[src/rtl/beat_detector.sv]
// beat_detector: peak-based beat detection on a signed sample stream.
// A sample above threshold starts a peak search, the first falling sample
// declares a beat, then a refractory window plus re-arm hysteresis blocks
// double counting. Emits beat strobe, peak amplitude and beat interval.
module beat_detector #(
    parameter int unsigned Width          = 10,
    parameter int unsigned CntWidth       = 12,
    parameter int unsigned RefractSamples = 50
) (
    input  logic                       clk,
    input  logic                       rst,
    input  logic                       en,
    input  logic                       valid_in,
    input  logic signed [Width-1:0]    data_in,
    input  logic signed [Width-1:0]    thresh_in,
    output logic                       beat_pulse,
    output logic signed [Width-1:0]    peak_out,
    output logic        [CntWidth-1:0] interval_out,
    output logic                       interval_valid
);

    localparam logic [CntWidth-1:0] CntMax      = '1;
    localparam logic [CntWidth-1:0] RefractLoad = CntWidth'(RefractSamples);

    typedef enum logic [1:0] {
        ST_ARMED   = 2'd0,
        ST_RISING  = 2'd1,
        ST_REFRACT = 2'd2
    } state_e;

    state_e                     state_q, state_d;
    logic        [CntWidth-1:0] cnt_q, cnt_d;
    logic        [CntWidth-1:0] rcnt_q, rcnt_d;
    logic signed [Width-1:0]    peak_reg_q, peak_reg_d;
    logic                       have_prev_q, have_prev_d;
    logic                       beat_pulse_q, beat_pulse_d;
    logic signed [Width-1:0]    peak_out_q, peak_out_d;
    logic        [CntWidth-1:0] interval_out_q, interval_out_d;
    logic                       interval_valid_q, interval_valid_d;

    logic                       acc_c;
    logic                       beat_c;
    logic        [CntWidth-1:0] cnt_next_c;

    // Accept strobe and saturating sample count including the current sample
    always_comb begin
        acc_c      = en && valid_in;
        cnt_next_c = (cnt_q == CntMax) ? CntMax : cnt_q + CntWidth'(1);
    end

    // Next-state logic: detection FSM, counters and beat report
    always_comb begin
        state_d          = state_q;
        cnt_d            = cnt_q;
        rcnt_d           = rcnt_q;
        peak_reg_d       = peak_reg_q;
        have_prev_d      = have_prev_q;
        beat_pulse_d     = 1'b0;
        peak_out_d       = peak_out_q;
        interval_out_d   = interval_out_q;
        interval_valid_d = interval_valid_q;
        beat_c           = 1'b0;

        if (acc_c) begin
            cnt_d = cnt_next_c;
            unique case (state_q)
                ST_ARMED: begin
                    if (data_in > thresh_in) begin
                        state_d    = ST_RISING;
                        peak_reg_d = data_in;
                    end
                end
                ST_RISING: begin
                    // Plateaus keep searching; only a strictly lower sample ends the peak
                    if (data_in >= peak_reg_q) begin
                        peak_reg_d = data_in;
                    end else begin
                        beat_c  = 1'b1;
                        state_d = ST_REFRACT;
                        rcnt_d  = RefractLoad;
                    end
                end
                ST_REFRACT: begin
                    // Window expires first, then the signal must fall to threshold to re-arm
                    if (rcnt_q != '0) begin
                        rcnt_d = rcnt_q - CntWidth'(1);
                    end else if (data_in <= thresh_in) begin
                        state_d = ST_ARMED;
                    end
                end
                default: begin
                    state_d = ST_ARMED;
                end
            endcase

            if (beat_c) begin
                cnt_d            = '0;
                have_prev_d      = 1'b1;
                beat_pulse_d     = 1'b1;
                peak_out_d       = peak_reg_q;
                interval_out_d   = cnt_next_c;
                interval_valid_d = have_prev_q && (cnt_next_c != CntMax);
            end
        end
    end

    // State and output registers with synchronous reset
    always_ff @(posedge clk) begin
        if (rst) begin
            state_q          <= ST_ARMED;
            cnt_q            <= '0;
            rcnt_q           <= '0;
            peak_reg_q       <= '0;
            have_prev_q      <= 1'b0;
            beat_pulse_q     <= 1'b0;
            peak_out_q       <= '0;
            interval_out_q   <= '0;
            interval_valid_q <= 1'b0;
        end else begin
            state_q          <= state_d;
            cnt_q            <= cnt_d;
            rcnt_q           <= rcnt_d;
            peak_reg_q       <= peak_reg_d;
            have_prev_q      <= have_prev_d;
            beat_pulse_q     <= beat_pulse_d;
            peak_out_q       <= peak_out_d;
            interval_out_q   <= interval_out_d;
            interval_valid_q <= interval_valid_d;
        end
    end

    assign beat_pulse     = beat_pulse_q;
    assign peak_out       = peak_out_q;
    assign interval_out   = interval_out_q;
    assign interval_valid = interval_valid_q;

endmodule

[config.mk]
export PLATFORM = ihp-sg13g2
export DESIGN_NAME = beat_detector
export DESIGN_NICKNAME = d
export VERILOG_FILES = /design/src/rtl/beat_detector.sv
export SDC_FILE = /design/constraint.sdc
export NUM_CORES = 1
export LEC_CHECK = 0
export ABC_AREA = 1
export BUFFER_PORTS_ARGS = -buffer_cell sg13g2_buf_4
export CAP_MARGIN = 5
export CORE_MARGIN = 20
export CORE_UTILIZATION = 53
export CTS_CLUSTER_DIAMETER = 30
export DETAILED_ROUTE_END_ITERATION = 6
export PLACE_DENSITY = 0.83
export RECOVER_POWER = 50
export SLEW_MARGIN = 20
export SYNTH_ARGS = -nofsm -noshare
export SYNTH_HDL_FRONTEND = slang
export SYNTH_SLANG_ARGS = --single-unit
[constraint.sdc]
create_clock -name clk -period 1.5 [get_ports clk]
set_input_delay 0.3 -clock clk [delete_from_list [all_inputs] [get_ports clk]]
set_output_delay 0.3 -clock clk [all_outputs]
set_load 0.05 [all_outputs]
[ihp-sg13g2_excerpts/config.mk]
# Excerpt of ihp-sg13g2/config.mk
# A value set with ?= is a default, which the design's own settings replace.
export DONT_USE_CELLS += \
sg13g2_lgcp_1 \
sg13g2_sighold \
sg13g2_slgcp_1 \
sg13g2_dfrbp_2
export MIN_ROUTING_LAYER    ?= Metal2
export MAX_ROUTING_LAYER    ?= Metal5
[ihp-sg13g2_excerpts/tech.lef]
# Excerpt of ihp-sg13g2/lef/sg13g2_tech.lef
LAYER Metal2
  TYPE ROUTING ;
  DIRECTION VERTICAL ;
  PITCH 0.48 ;
  WIDTH 0.20 ;
END Metal2
LAYER Metal3
  TYPE ROUTING ;
  DIRECTION HORIZONTAL ;
  PITCH 0.42 ;
  WIDTH 0.20 ;
END Metal3
LAYER Metal4
  TYPE ROUTING ;
  DIRECTION VERTICAL ;
  PITCH 0.48 ;
  WIDTH 0.20 ;
END Metal4
LAYER Metal5
  TYPE ROUTING ;
  DIRECTION HORIZONTAL ;
  PITCH 0.42 ;
  WIDTH 0.20 ;
END Metal5
# Excerpt of ihp-sg13g2/lef/sg13g2_stdcell.lef
SITE CoreSite
  CLASS CORE ;
  SIZE 0.48 BY 3.78 ;
END CoreSite
[ihp-sg13g2_excerpts/setRC.tcl]
# Excerpt of ihp-sg13g2/setRC.tcl
# kohm/um and pF/um, for estimates until the routed wires are extracted.
set_layer_rc -layer Metal2 -resistance 2.53519E-03 -capacitance 1.69121E-04
set_layer_rc -layer Metal3 -resistance 1.54329E-03 -capacitance 1.82832E-04
set_layer_rc -layer Metal4 -resistance 6.31424E-04 -capacitance 1.66454E-04
set_layer_rc -layer Metal5 -resistance 6.84051E-04 -capacitance 8.57431E-05
set_wire_rc -signal -resistance 2.07259E-03 -capacitance 1.73072E-04
set_wire_rc -clock -resistance 2.48603E-03 -capacitance 1.44812E-04
[ihp-sg13g2_excerpts/cells.lib]
/* Excerpt of the cell library that the flow read, with its values unchanged. It holds, for a
   selection of cell families, the type with the most total area after synthesis. It also covers
   part of the worst setup path after synthesis. Some of that path's arcs have their delay table, in
   full. Other cells, attributes and tables are omitted. */
/* ihp-sg13g2/lib/sg13g2_stdcell_typ_1p20V_25C.lib */
library (sg13g2_stdcell_typ_1p20V_25C) {
  delay_model : table_lookup;
  capacitive_load_unit (1,pf);
  leakage_power_unit : "1pW";
  time_unit : "1ns";
  voltage_unit : "1V";
  input_threshold_pct_fall : 50;
  input_threshold_pct_rise : 50;
  nom_temperature : 25;
  nom_voltage : 1.2;
  output_threshold_pct_fall : 50;
  output_threshold_pct_rise : 50;
  slew_lower_threshold_pct_fall : 20;
  slew_lower_threshold_pct_rise : 20;
  slew_upper_threshold_pct_fall : 80;
  slew_upper_threshold_pct_rise : 80;
  operating_conditions (sg13g2_stdcell_typ_1p20V_25C) {
    process : 1;
    temperature : 25;
    voltage : 1.2;
  }
  lu_table_template (TIMING_DELAY_7x7ds1) {
    variable_1 : input_net_transition;
    variable_2 : total_output_net_capacitance;
  }
  cell (sg13g2_a21oi_1) {
    area : 9.072;
    cell_leakage_power : 114.477;
    pin (Y) {
      direction : "output";
      function : "!((A1*A2)+B1)";
    }
    pin (A1) {
      direction : "input";
      capacitance : 0.00301392;
    }
    pin (A2) {
      direction : "input";
      capacitance : 0.00304949;
    }
    pin (B1) {
      direction : "input";
      capacitance : 0.00287829;
    }
  }
  cell (sg13g2_buf_8) {
    area : 23.5872;
    pin (X) {
      direction : "output";
      function : "A";
      timing () {
        related_pin : "A";
        timing_sense : positive_unate;
        timing_type : combinational;
        cell_rise (TIMING_DELAY_7x7ds1) {
          index_1 ("0.0186, 0.0966, 0.174, 0.3294, 0.6408, 1.263, 2.5074");
          index_2 ("0.001, 0.1872, 0.312, 0.5184, 0.864, 1.44, 2.4");
          values ( \
            "0.0558704, 0.128711, 0.172578, 0.244419, 0.365035, 0.565099, 0.898737", \
            "0.0936785, 0.167695, 0.211413, 0.283443, 0.403843, 0.604508, 0.938082", \
            "0.118276, 0.194256, 0.23788, 0.309986, 0.430223, 0.630608, 0.964049", \
            "0.153844, 0.234287, 0.277558, 0.348997, 0.468887, 0.668695, 1.00243", \
            "0.202884, 0.292883, 0.335451, 0.406911, 0.526009, 0.725633, 1.05896", \
            "0.269509, 0.377137, 0.419155, 0.489546, 0.608051, 0.806617, 1.13888", \
            "0.359444, 0.487487, 0.536873, 0.606497, 0.725066, 0.923544, 1.25452" \
          );
        }
      }
    }
    pin (A) {
      direction : "input";
      capacitance : 0.00856578;
    }
  }
  cell (sg13g2_dfrbpq_1) {
    area : 48.9888;
    cell_leakage_power : 510.516;
    pin (Q) {
      direction : "output";
      function : "IQ";
    }
    pin (CLK) {
      direction : "input";
      capacitance : 0.00276968;
    }
    pin (D) {
      direction : "input";
      capacitance : 0.00141962;
    }
    pin (RESET_B) {
      direction : "input";
      capacitance : 0.00508666;
    }
    ff (IQ,IQN) {
      clear : "RESET_B'";
      clocked_on : "CLK";
      next_state : "D";
    }
  }
  cell (sg13g2_inv_1) {
    area : 5.4432;
    cell_leakage_power : 63.0032;
    pin (Y) {
      direction : "output";
      function : "!(A)";
    }
    pin (A) {
      direction : "input";
      capacitance : 0.00286745;
    }
  }
  cell (sg13g2_nand2_1) {
    area : 7.2576;
    cell_leakage_power : 81.2456;
    pin (Y) {
      direction : "output";
      function : "!(A*B)";
    }
    pin (A) {
      direction : "input";
      capacitance : 0.00288593;
    }
    pin (B) {
      direction : "input";
      capacitance : 0.00297812;
    }
  }
  cell (sg13g2_nor2_2) {
    area : 10.8864;
    pin (Y) {
      direction : "output";
      function : "!(A+B)";
      timing () {
        related_pin : "B";
        timing_sense : negative_unate;
        timing_type : combinational;
        cell_rise (TIMING_DELAY_7x7ds1) {
          index_1 ("0.0186, 0.0966, 0.174, 0.3294, 0.6408, 1.263, 2.5074");
          index_2 ("0.001, 0.0234, 0.039, 0.0648, 0.108, 0.18, 0.3");
          values ( \
            "0.0310609, 0.0993172, 0.144975, 0.219761, 0.344584, 0.552478, 0.899323", \
            "0.0515849, 0.133242, 0.179925, 0.255235, 0.380412, 0.588677, 0.935714", \
            "0.062146, 0.161613, 0.212425, 0.289809, 0.415365, 0.623506, 0.970105", \
            "0.0767924, 0.204997, 0.266687, 0.354271, 0.486423, 0.696637, 1.04305", \
            "0.0960221, 0.26652, 0.346924, 0.456857, 0.612191, 0.839146, 1.19266", \
            "0.121341, 0.34647, 0.454533, 0.599503, 0.797765, 1.07213, 1.46405", \
            "0.153764, 0.45101, 0.594452, 0.790402, 1.05603, 1.41106, 1.90204" \
          );
        }
      }
    }
    pin (A) {
      direction : "input";
      capacitance : 0.00580332;
    }
    pin (B) {
      direction : "input";
      capacitance : 0.00560432;
    }
  }
  cell (sg13g2_o21ai_1) {
    area : 9.072;
    cell_leakage_power : 126.64;
    pin (Y) {
      direction : "output";
      function : "!((A1+A2)*B1)";
    }
    pin (A1) {
      direction : "input";
      capacitance : 0.00337155;
    }
    pin (A2) {
      direction : "input";
      capacitance : 0.0033406;
    }
    pin (B1) {
      direction : "input";
      capacitance : 0.00320963;
    }
  }
}
# The excerpt's cells in the synthesized netlist
synth_cell_usage:
  columns: ["cell", "count", "total_area_um2"]
  rows:
  - ["dfrbpq_1", 61, 2988.3]
  - ["nand2_1", 86, 624.2]
  - ["a21oi_1", 42, 381.0]
  - ["inv_1", 60, 326.6]
  - ["o21ai_1", 36, 326.6]
  - ["buf_8", 3, 70.8]
  - ["nor2_2", 4, 43.5]
  - ["other types (22)", 161, 1545.3]
  - ["all cells", 453, 6306.3]

# Slew, load and delay along the worst setup path after synthesis
# Ideal clock, no wire load.
synth_launch:
  path_type: "reg2reg"
  launch_clock_arrival_ns: 0.0000
synth_arcs:
  columns: ["cell", "arc", "edge_in_out", "in_slew_ns", "fanout", "load_cap_pF", "cell_delay_ns", "t_out_ns"]
  rows:
  - ["dfrbpq_1", "CLK to Q", "rise to fall", 0.0000, 3, 0.0194, 0.1902, 0.1902]
  - ["inv_4", "A to Y", "fall to rise", 0.0671, 1, 0.0060, 0.0302, 0.2204]
  - ["nand2_2", "B to Y", "rise to fall", 0.0227, 3, 0.0112, 0.0570, 0.2774]
  - ["nor2_2", "B to Y", "fall to rise", 0.0460, 2, 0.0086, 0.0631, 0.3406]
  - ["nand2b_2", "B to Y", "rise to fall", 0.0578, 4, 0.0145, 0.0709, 0.4115]
  - ["nor2_2", "B to Y", "fall to rise", 0.0612, 2, 0.0087, 0.0683, 0.4797]
  - ["nand2b_2", "B to Y", "rise to fall", 0.0606, 3, 0.0112, 0.0639, 0.5436]
  - ["nor2_2", "B to Y", "fall to rise", 0.0527, 4, 0.0138, 0.0826, 0.6262]
  - ["nand4_1", "A to Y", "rise to fall", 0.0791, 4, 0.0136, 0.1809, 0.8071]
  - ["nor3_2", "C to Y", "fall to rise", 0.1857, 3, 0.0096, 0.1291, 0.9361]
  - ["o21ai_1", "A2 to Y", "rise to fall", 0.1191, 1, 0.0036, 0.0788, 1.0150]
  - ["buf_4", "A to X", "fall to fall", 0.0479, 9, 0.0287, 0.0958, 1.1108]
  - ["nand2_2", "B to Y", "fall to rise", 0.0374, 2, 0.0116, 0.0467, 1.1575]
  - ["buf_8", "A to X", "rise to rise", 0.0415, 10, 0.0487, 0.0857, 1.2432]
  - ["nand2_1", "A to Y", "rise to fall", 0.0383, 1, 0.0028, 0.0440, 1.2873]
  - ["nand2_1", "A to Y", "fall to rise", 0.0343, 1, 0.0030, 0.0330, 1.3203]
  - ["nor2_1", "B to Y", "rise to fall", 0.0339, 1, 0.0014, 0.0272, 1.3475]
synth_capture:
  t_arrival_ns: 1.3475
  required_time_ns: 1.3828
  setup_slack_ns: 0.0352

==> impl_metrics.tcl <==
set metrics [dict create \
    drt_pass1_iterations 4 \
    hold_viol 0 \
    clk_pin_slew_worst_paths_ns 0.03 \
    cp_cell_sequence "inv_4 -> nor2_1 -> o21ai_1 -> nand2_1 -> nand2_1 -> nand2_1 -> nand2_1 -> nand2_2 -> nand2_1 -> nand2_2 -> nand2_2 -> nor2_2 -> buf_1 -> buf_8 -> o21ai_1 -> a21oi_1" \
    cts.sinks 61 \
    dp.cells 588 \
    synth.avg_cell_area_um2 13.9 \
    core_area_mm2 0.0115 \
    wl_metal2_mm 7.56 \
    syn_to_final_growth_pct 30.9 \
    final-setup-viol-count 25 \
    finalSetupTns_ns -0.862 \
    multi_input_area_mm2 0.00287 \
    cts_buffers 17 \
    grt_pass1_vias 3300 \
    route.detailed.drc 0 \
    leakagePower_nw 250 \
    start_util_pct 54.9 \
    die_h_um 149 \
    root_buffer "buf_4" \
    seq_area_mm2 0.00300 \
    netlist_area_mm2 0.00631 \
    fin_ws_ns -0.0884 \
    drive_gt1_share_pct 18.4 \
    ys_top_cells_by_area "dfrbpq_1 47%, nand2_1 9.9%, a21oi_1 6.0%" \
    io_pins 48 \
    skew_ns 0.00371 \
    grt_pass1_wl_mm 19.9 \
    port_buffers 47 \
    cp.arrival_ns 1.78 \
    crit_required_ns 1.69 \
    tightest_slew_ns 0.242 \
    yosys.cell_types.count 29 \
    synth_seq_cells 61 \
    n_fill_cell 537 \
    clock_latency_ns 0.33 \
    yosys_warnings 1 \
    drtIter0Drc 314 \
    cap_violations 0 \
    final_nets 655 \
    worstSetupEndpointType "flip-flop" \
    vias_per_cell 5.63 \
    synth.largest_area_cell "dfrbpq_1" \
    synthesis.instances 453 \
    cts_hold_buf 0 \
    ant_nets 0 \
    grt_use_total_pct 7.89 \
    cts_max_level 4 \
    drv_fanout 1 \
    antenna_found_initial 0 \
    clock_path_buffers 2 \
    drv_slew 0 \
    rows 28 \
    cts_tree "built" \
    grt.overflow.total 0 \
    path_buf_inv 3 \
    peakVddDrop_uv 6450 \
    fin_crit_ns 1.59 \
    num_vias 3558 \
    tapCellCount 0 \
    cp_top_family "simple AND/OR/NAND/NOR gates" \
    hold_class "primary input to flip-flop" \
    dr_wl_metal4_um 955 \
    critical_path_peak_fanout 8 \
    wl_metal3_mm 5.23 \
    finalCritPeriodShare_pct 106 \
    hpwl_mm 9.88 \
    synth_top_area_share_pct 47.4 \
    cellPowerDensity_mw_per_mm2 462 \
    path_common_cell "nand2_1" \
    status "finished, violations left" \
    grt_max_degree 17 \
    place_congestion 0.469 \
    ys_seq_area_share_pct 47.4 \
    routed_wl_mm 13.7 \
    num_antenna_cells 0 \
    fp.dieW_um 149 \
    rsz0062_at_grt "yes" \
    slowest_stage "dfrbpq_2" \
    startpoint_type "flip-flop" \
    path_class "flip-flop to flip-flop" \
    instances_no_fill 632 \
    post_drt_wl_per_cell_um 21.7 \
    slowest_delay_ns 0.20 \
    max_freq_ghz 0.630 \
    failed_checks "fanout limit, setup timing" \
    synth_ff_type "dfrbpq_1" \
    post-place-ws_ns -0.124 \
    hold-worst-slack_ns 0.110 \
    dieArea_mm2 0.0222 \
    slew-limit-headroom_pct 90.3 \
]
-- per-layer routing --
| layer | track usage, % | share of wire [%] | vias up |
|---|---|---|---|
| Metal2 | 21.6 | 55 | 1602 |
| Metal1 | - | - | 1822 |
| Metal5 | 0 | 0 | - |
| Metal4 | 0.0211 | 6.9 | 0 |
| Metal3 | 11.3 | 38 | 134 |
-- path summary, 6_finish.rpt --
check,cells after the start,from,end,slack (ns)
setup / recovery,16,peak_reg_q[1]$_SDFFE_PP0P_,interval_out[11]$_SDFFE_PP0P_,-0.09
hold / removal,2,rst,rcnt_q[9]$_SDFFE_PP0P_,0.11
setup reg to reg,16,peak_reg_q[1]$_SDFFE_PP0P_,interval_out[11]$_SDFFE_PP0P_,-0.09
hold reg to reg,2,interval_out[9]$_SDFFE_PP0P_,interval_out[9]$_SDFFE_PP0P_,0.29
-- cells in the final DEF, fill, tap and decap left out, drive strengths merged --
master / n
buf: 132
nor3: 7
nand2: 94
nor2: 44
a21o: 3
dfrbpq: 61
o21ai: 36
nand3b: 2
tiehi: 61
nand2b: 9
xnor2: 7
inv: 67
a21oi: 48
nand3: 38
and2: 1
a22oi: 14
nor2b: 4
nor4: 1
nand4: 3
-- cell families after synthesis --
group / count (synthesis) / share of synthesized area (%)
AO/OA/AOI/OAI: 101 / 15.6
XOR/XNOR: 7 / 1.61
buffers and inverters: 80 / 8.52
flip-flops: 61 / 47.4
other: 1 / 0.115
AND/OR/NAND/NOR: 203 / 26.8
-- cell usage after synthesis (2+ instances only) --
cell / n
nand2_1: 86
dfrbpq_1: 61
inv_1: 60
a21oi_1: 42
nor2_1: 40
nand3_1: 38
o21ai_1: 36
a22oi_1: 14
buf_1: 11
nand2_2: 8
xnor2_1: 7
a21oi_2: 6
nand2b_1: 6
nor2_2: 4
nor2b_1: 4
nor3_1: 4
a21o_1: 3
buf_8: 3
nand2b_2: 3
nand4_1: 3
nor3_2: 3
inv_2: 2
inv_4: 2
nand3b_1: 2
-- layout make-up --
type                    instances  area share (%)
clock inverters                 3           0.198
multi-input cells             311            34.8
repair buffers                115            14.1
flip-flops and latches         61            36.3
tie cells                      61            5.36
inverters                      64            4.55
clock buffers                  17            4.75
-- through the flow --
| step | power (mW) | utilization (%) | instance area (µm²) |
|---|---|---|---|
| finish | 3.82 | 71.9 | 8260 |
| global route | 3.93 | 71.9 | 8260 |
| detailed placement | 2.53 | 66.9 | 7680 |
| CTS | 3.81 | 70.5 | 8100 |
| floorplan | 2.42 | - | 6740 |
| global placement | 2.52 | 66.9 | 7680 |
-- state kept, by name, summed over array words and instances, names as in the netlist --
signal	cells
beat_pulse	1
interval_valid	1
peak_reg_q	10
state_q	2
peak_out	10
cnt_q	12
have_prev_q	1
interval_out	12
rcnt_q	12
-- power by group --
group / switching [mW] / total [mW] / internal (mW)
logic: 0.181 / 0.291 / 0.110
registers: 0.0129 / 2.25 / 2.24
clock network: 0.469 / 1.28 / 0.808
-- worst register-to-register path, stage by stage, from the launching register on --
cell and delay (ns):
dfrbpq_2 0.20, inv_4 0.03, nor2_1 0.06, o21ai_1 0.09, nand2_1 0.07, nand2_1 0.06
nand2_1 0.05, nand2_1 0.08, nand2_2 0.04, nand2_1 0.11, nand2_2 0.06, nand2_2 0.08
nor2_2 0.14, buf_1 0.12, buf_8 0.09, o21ai_1 0.07, a21oi_1 0.10
-- timing repair --
| action | 4_1_cts | 5_1_grt |
|---|---|---|
| endpoints found under the setup margin | 2 | 53 |
| pin swaps | 0 | 14 |
| resized for setup | 1 | 42 |
| setup buffers | 0 | 25 |
(Power assumes the default switching activity.)
